===== src/rtl/inst_fetch_sequencer_pkg.sv =====
// fetch_pkg: shared fetch FSM states, instruction size and fetch address legality check
package fetch_pkg;
  typedef enum logic [1:0] {FETCH, HOLD, FAULT} state_t;
  localparam int unsigned INST_BYTES = 4;
  function automatic logic addr_ok(input logic [63:0] a, input logic [63:0] mem_bytes);
    return a[1:0] == 2'b00 && a <= mem_bytes - 64'(INST_BYTES);
  endfunction
endpackage


===== src/rtl/inst_byte_assembler.sv =====
// inst_byte_assembler: 4-lane byte register with lane select, load enable and clear
module inst_byte_assembler (
  input  logic        clk,
  input  logic        clr,
  input  logic        ld,
  input  logic [1:0]  lane,
  input  logic [7:0]  din,
  output logic [31:0] q
);
  always_ff @(posedge clk)
    if (clr) q <= '0;
    else if (ld) q[8*lane +: 8] <= din;
endmodule


===== src/rtl/inst_fetch_sequencer.sv =====
// inst_fetch_sequencer: byte-serial instruction fetch with decode handshake, redirects and fault flag
module inst_fetch_sequencer
  import fetch_pkg::*;
#(
  parameter int unsigned MEM_BYTES = 16,
  parameter logic [63:0] RESET_PC  = 64'd0
) (
  input  logic        clk,
  input  logic        reset,
  output logic [63:0] Mem_Addr,
  output logic        Mem_Rd_En,
  input  logic [7:0]  Mem_Rd_Data,
  input  logic        Branch_Taken,
  input  logic [63:0] Branch_Target,
  output logic        Inst_Valid,
  input  logic        Inst_Ready,
  output logic [31:0] Instruction,
  output logic [63:0] Inst_PC,
  output logic        Inst_Fault
);
  state_t state;
  logic [63:0] pc, next_pc;
  logic [1:0] cnt;
  logic cap;
  assign Mem_Addr = pc + 64'(cnt);
  assign next_pc = pc + 64'(INST_BYTES);
  assign cap = state == FETCH && Mem_Rd_En && !Branch_Taken;
  inst_byte_assembler u_asm (
    .clk  (clk),
    .clr  (!reset || Branch_Taken),
    .ld   (cap),
    .lane (cnt),
    .din  (Mem_Rd_Data),
    .q    (Instruction)
  );
  always_ff @(posedge clk)
    if (!reset) begin
      state      <= FETCH;
      pc         <= RESET_PC;
      cnt        <= '0;
      Inst_PC    <= '0;
      Inst_Valid <= 1'b0;
      Inst_Fault <= 1'b0;
      Mem_Rd_En  <= 1'b0;
    end else if (Branch_Taken) begin
      cnt        <= '0;
      Inst_Valid <= 1'b0;
      if (addr_ok(Branch_Target, 64'(MEM_BYTES))) begin
        pc         <= Branch_Target;
        state      <= FETCH;
        Inst_Fault <= 1'b0;
        Mem_Rd_En  <= 1'b1;
      end else begin
        state      <= FAULT;
        Inst_Fault <= 1'b1;
        Mem_Rd_En  <= 1'b0;
      end
    end else begin
      case (state)
        FETCH: begin
          Mem_Rd_En <= !(Mem_Rd_En && cnt == 2'd3);
          if (Mem_Rd_En) begin
            cnt <= cnt + 2'd1;
            if (cnt == 2'd3) begin
              state      <= HOLD;
              Inst_PC    <= pc;
              Inst_Valid <= 1'b1;
            end
          end
        end
        HOLD:
          if (Inst_Ready) begin
            Inst_Valid <= 1'b0;
            if (addr_ok(next_pc, 64'(MEM_BYTES))) begin
              pc        <= next_pc;
              state     <= FETCH;
              Mem_Rd_En <= 1'b1;
            end else begin
              state      <= FAULT;
              Inst_Fault <= 1'b1;
            end
          end
        default: ;
      endcase
    end
endmodule


===== config.mk =====
export PLATFORM = asap7
export DESIGN_NAME = inst_fetch_sequencer
export DESIGN_NICKNAME = d
export VERILOG_FILES = /design/src/rtl/inst_fetch_sequencer_pkg.sv /design/src/rtl/inst_byte_assembler.sv /design/src/rtl/inst_fetch_sequencer.sv
export SDC_FILE = /design/constraint.sdc
export NUM_CORES = 1
export LEC_CHECK = 0
export ABC_AREA = 1
export BUFFER_PORTS_ARGS = -buffer_cell BUFx2_ASAP7_75t_R
export CAP_MARGIN = 10
export CORE_ASPECT_RATIO = 0.75
export CORE_MARGIN = 0.75
export CORE_UTILIZATION = 35
export CORNER = WC
export DETAILED_ROUTE_END_ITERATION = 8
export SYNTH_ARGS = -nofsm -noshare
export SYNTH_HDL_FRONTEND = slang
export SYNTH_SLANG_ARGS = --single-unit

===== constraint.sdc =====
# times in ps, capacitances in fF
create_clock -name clk -period 1880 [get_ports clk]
set_input_delay 188 -clock clk [delete_from_list [all_inputs] [get_ports clk]]
set_output_delay 188 -clock clk [all_outputs]
set_load 1 [all_outputs]

==> results of run 1 <==
[registers in the layout, summed over array words and instances, names as in the netlist]
register / flops
state: 2
pc: 64
u_asm.q: 32
Inst_Valid: 1
cnt: 2
Inst_Fault: 1
Inst_PC: 64
Mem_Rd_En: 1
[power groups by stage]
stage	clock (mW)	combinational, mW	sequential (mW)
5_1_grt	0.106	0.0107	0.0841
6_report	0.102	0.0103	0.0842
3_5_place_dp	0	0.0103	0.0870
3_3_place_gp	0	0.0102	0.0870
4_1_cts	0.103	0.0103	0.0842
2_1_floorplan	0	0.00734	0.0869
[area by class of cell]
cell class	count	area share (%)
clock buffers	18	2.92
clock inverters	14	2.05
inverters	237	5.31
multi-input cells	969	53.2
flip-flops and latches	167	24.7
well taps	176	2.61
repair buffers	246	9.20
[per-stage QoR]
stage,setup slack (ps),instances
floorplan,1155,1425
global placement,868,1795
detailed placement,845,1795
CTS,843,1827
global route,798,1827
finish,832,1827
[layer usage]
metal	GRT usage, %	share of wire, %	routed length, um	vias to the layer above
M1	-	-	-	4872
M2	23.0	44	1870	6633
M3	17.6	44	1880	629
M4	3.26	8.3	353	203
M5	2.61	3.6	154	2
M6	0	0.070	3	0
M7	0	0	0	-
[logic make-up after synthesis]
family	synth area share, %
fa+ha+maj	0.121
buf+inv	8.79
flops	29.0
compound gates	19.6
simple gates	37.5
xor+xnor	5.08
[critical path: cells and delay by family (launching register included)]
kind	cells	cell delay, ps
DFF	1	116
buffers and inverters	3	199
xor gates and xnor gates	1	54
AOI/OAI and AO/OA	1	111
and+or+nand+nor	10	509
[worst paths after layout]
kind / startpoint / endpoint / slack [ps] / depth (start not counted)
worst min-delay path: Inst_Valid$_SDFFE_PP0P_ / Inst_Valid$_SDFFE_PP0P_ / 99 / 2
worst max-delay path: pc[2]$_SDFFE_PN0P_ / pc[39]$_SDFFE_PN0P_ / 832 / 15
worst max register to register: pc[2]$_SDFFE_PN0P_ / pc[39]$_SDFFE_PN0P_ / 832 / 15
worst min register to register: Inst_Valid$_SDFFE_PP0P_ / Inst_Valid$_SDFFE_PP0P_ / 99 / 2
[placed cells by master (no fill, tap or decap), types with 5 or more instances in the layout]
cell and n:
AND2x2 47, AND3x1 19, AND3x4 60, AO21x1 24, AOI21x1 39, BUFx16f 16, BUFx2 242, DFFHQNx1 167
INVx1 234, NAND2x1 168, NAND2x2 11, NAND3x1 7, NOR2x1 244, NOR2x2 17, OA21x2 216, OAI21x1 23
OAI22x1 5, OR4x1 12, XOR2x2 51
==> qor.txt, run 1 <==
routed len/inst: 2.33 um
final instance area: 197 um2
Largest stage delay, worst path: 147 ps
Final Skew: 10.9 ps
top cells by count, synth: NOR2x1, INVx1, OA21x2
Leak: 2940 nW
post-synthesis cell type count: 33
period utilization: 55.8%
Area after DPL: 187 um2
# port buffers: 238
worst path cell trace: NOR2x2 -> NAND2x2 -> INVx3 -> NAND2x2 -> NOR2x1 -> NAND3x1 -> XOR2x2 -> INVx1 -> NAND2x1 -> NOR2x1 -> NAND3x2 -> NOR2x1 -> AOI21x1 -> BUFx2 -> AND3x4
clk root buf: BUFx8
Internal: 0.144 mW
fin util: 41.2%
top cell type's share of synthesized area: 29.0%
Worst EP required: 1972 ps
post-route setup TNS: 0 ps
grt ovf: 0
# hold bufs at CTS: 0
GRT Util Overall: 9.53%
status: completed
Core ar.: 478 um2
cell taking the most area after synthesis: DFFHQNx1
cell mode on critical path: NOR2x1
DR iter-0 viols: 161
Worst-path clk slew: 23 ps
fmax: 954 MHz
Area Growth Syn to Fin: 17.1%
CP max stage cell: BUFx2
final WL: 4260 um
Remaining DRCs: 0
RSZ-0062 raised after global routing: no
most numerous cell in the Yosys netlist: NOR2x1
post-CTS sizing: 0
largest net degree at the start of global routing: 68
WHS: 99.4 ps
Startpoint Class: flip-flop
initial core utilization: 35.2%
Die X: 26.8 um
Num CTS Buffers: 17
CP Capture Type: flip-flop
Sequential Area: 48.7 um2
clock network fraction of total power: 51.8%
Filler cells: 2494
Final ANT Viol Nets: 0
Vias: 12.3k
ANT cells: 0
async set-reset flop share out of synthesis: 0%
total design power: 0.196 mW
Sw Share: 25.0%
Max Cap Viol: 0
Worst-Skew Late Latency: 118 ps
gate count of the mapped netlist: 1425
register share of total power: 42.9%
CP max FO: 25
postcts setup bufs: 0
area occupied by multi-input gates: 105 um2
slew margin rel.: 19.5%
Clock Sinks: 167
RD Place Congestion: 0.618
Net Count, Synth: 1502
fin. max-slew vios: 0
vias per inst: 6.75
first-pass GRT wire length: 6410 um
die span in y: 20.5 um
die area: 549 um2
Gate power share: 5.2%
post-DP HPWL: 3430 um
critical path class: reg -> reg
Yosys warnings: 1
crit path DAT: 1140 ps
mapped cell area: 168 um2
Finish-stage setup viols: 0
TritonRoute pass-1 iters: 4
Psw: 0.0490 mW
Nets: 1715
proportion of layout cells with a drive suffix above 1: 41.9%
fin crit period: 1048 ps
mean post-synth cell area: 0.118 um2
top area cells in the synthesized netlist: DFFHQNx1, OA21x2, NOR2x1
vias in the first global route: 11.4k
FF+latch count, synth: 167
Top-Level Pins: 239
worst-margin pin slew: 258 ps
CTS H-tree lvls: 4
sequential area share after synthesis: 29.0%
PwrDens: 997 nW/um2
maximum VDD drop: 0.000621 V
Clock Tree Buf Depth: 2
dominant synthesized flop cell: DFFHQNx1
Hold Crit Class: reg -> reg
Hold Vio Cnt, Final: 0
Rows: 70
CTS tree: built
Note: power is estimated with default switching activity, not from simulation.
==> inputs of run 2 (changes only) <==
Clock period 1880 ps to 1075 ps, I/O delays scaled along.
==> run 2 against run 1 <==
  * The flow now finishes with violations (max-slew violations)
  * Worst hold slack worse by 66 ps
  * Sequential power up 75%
  * First-iteration DRC count up 6.2%
  * Register-to-register slack worse by 670 ps
  * Sequential share of layout area about the same
  * Clock skew up 5.0 ps
  * Total power up 71%
==> qor.txt, run 2 (same netlist as run 1, synthesis figures left out) <==
fin. max-slew vios: 41
Clock Tree Buf Depth: 2
Leak: 2930 nW
period utilization: 85.4%
Final Skew: 15.9 ps
die span in y: 20.5 um
Sw Share: 25.8%
RD Place Congestion: 0.614
failing checks: max-slew violations
Psw: 0.0864 mW
Internal: 0.246 mW
Startpoint Class: flip-flop
vias per inst: 6.82
Remaining DRCs: 0
Rows: 70
Worst-Skew Late Latency: 122 ps
Final ANT Viol Nets: 0
most common cell after layout, fill and taps aside: NOR2x1
Critical Path Start: pc[2]$_SDFFE_PN0P_
final WL: 4280 um
Vias: 12.4k
status: finished with violations
vias in the first global route: 11.5k
Top-Level Pins: 239
fin crit period: 918 ps
register share of total power: 43.9%
ANT cells: 0
grt ovf: 0
post-DP HPWL: 3400 um
Hold Vio Cnt, Final: 0
DR iter-0 viols: 171
Gate power share: 4.8%
Area after DPL: 187 um2
worst-margin pin slew: 354 ps
critical path class: reg -> reg
CTS tree: built
Worst EP required: 1167 ps
# port buffers: 238
CP max FO: 60
Area Growth Syn to Fin: 16.9%
GRT Util Overall: 9.47%
Finish-stage setup viols: 0
slew margin rel.: -10.7%
routed len/inst: 2.34 um
Hold Crit Class: in -> reg
die area: 549 um2
largest net degree at the start of global routing: 80
Nets: 1714
biggest regs: Inst_PC x64, pc x64, u_asm.q x32
R2R Path Start: pc[2]$_SDFFE_PN0P_
Sequential Area: 48.7 um2
PwrDens: 1700 nW/um2
Die X: 26.8 um
Max Cap Viol: 0
postcts setup bufs: 0
final instance area: 196 um2
Core ar.: 478 um2
maximum VDD drop: 0.00108 V
CP Capture Type: flip-flop
fmax: 1090 MHz
TritonRoute pass-1 iters: 4
post-CTS sizing: 0
Clock Sinks: 167
Worst-path clk slew: 25 ps
clock network fraction of total power: 51.3%
min-delay src: Mem_Rd_Data[3]
most frequent cells in the layout: NOR2x1, BUFx2, INVx1
clk root buf: BUFx8
Num CTS Buffers: 17
post-route setup TNS: 0 ps
Filler cells: 2486
first-pass GRT wire length: 6410 um
WHS: 32.9 ps
RSZ-0062 raised after global routing: no
# hold bufs at CTS: 0
area occupied by multi-input gates: 105 um2
initial core utilization: 35.2%
total design power: 0.335 mW
crit path DAT: 1009 ps
CTS H-tree lvls: 4
proportion of layout cells with a drive suffix above 1: 41.8%
-- run 2: path summary, 6_finish.rpt --
kind,to,slack [ps],depth (start not counted)
max reg2reg,pc[32]$_SDFFE_PN0P_,157,15
max,pc[32]$_SDFFE_PN0P_,157,15
min,u_asm.q[3]$_SDFFE_PP0P_,33,2
min reg2reg,Inst_Valid$_SDFFE_PP0P_,101,2
-- run 2: power groups by stage --
| stage | combinational (mW) | sequential, mW | clock [mW] |
|---|---|---|---|
| 4_1_cts | 0.0163 | 0.147 | 0.174 |
| 2_1_floorplan | 0.0113 | 0.152 | 0 |
| 6_report | 0.0161 | 0.147 | 0.172 |
| 3_3_place_gp | 0.0162 | 0.152 | 0 |
| 5_1_grt | 0.0170 | 0.147 | 0.179 |
| 3_5_place_dp | 0.0162 | 0.152 | 0 |
-- run 2: per-stage QoR --
stage          setup WS [ps]  std cells  utilization (%)
2_1_floorplan            350       1425                -
4_1_cts                  172       1826             41.1
3_3_place_gp             183       1794             39.1
6_report                 157       1826             41.1
3_5_place_dp             174       1794             39.1
5_1_grt                  121       1826             41.1
-- run 2: worst max-delay path, cell delays in order, from the launching register on --
cell      delay, ps
DFFHQNx1        117
NOR2x2           55
NAND2x2          76
INVx3            35
NAND2x2          27
NOR2x1           78
NAND3x1          81
XOR2x2           53
INVx1            16
NAND2x1          18
NOR2x1           32
NAND3x2          40
NOR2x1           23
AOI21x1          19
BUFx5           105
AND3x4           73
-- run 2: per-layer routing --
layer,wire (um),track usage [%],vias to the layer above
M7,0,0,-
M3,1880,17.4,684
M5,178,2.73,0
M2,1860,23.4,6688
M4,359,2.76,204
M1,-,-,4871
M6,0,0,0
-- run 2: layout make-up --
class	instances	share of cell area [%]
clock inverters	15	2.13
well taps	176	2.61
clock buffers	17	2.70
inverters	237	5.31
flip-flops and latches	167	24.8
multi-input cells	969	53.2
repair buffers	245	9.21
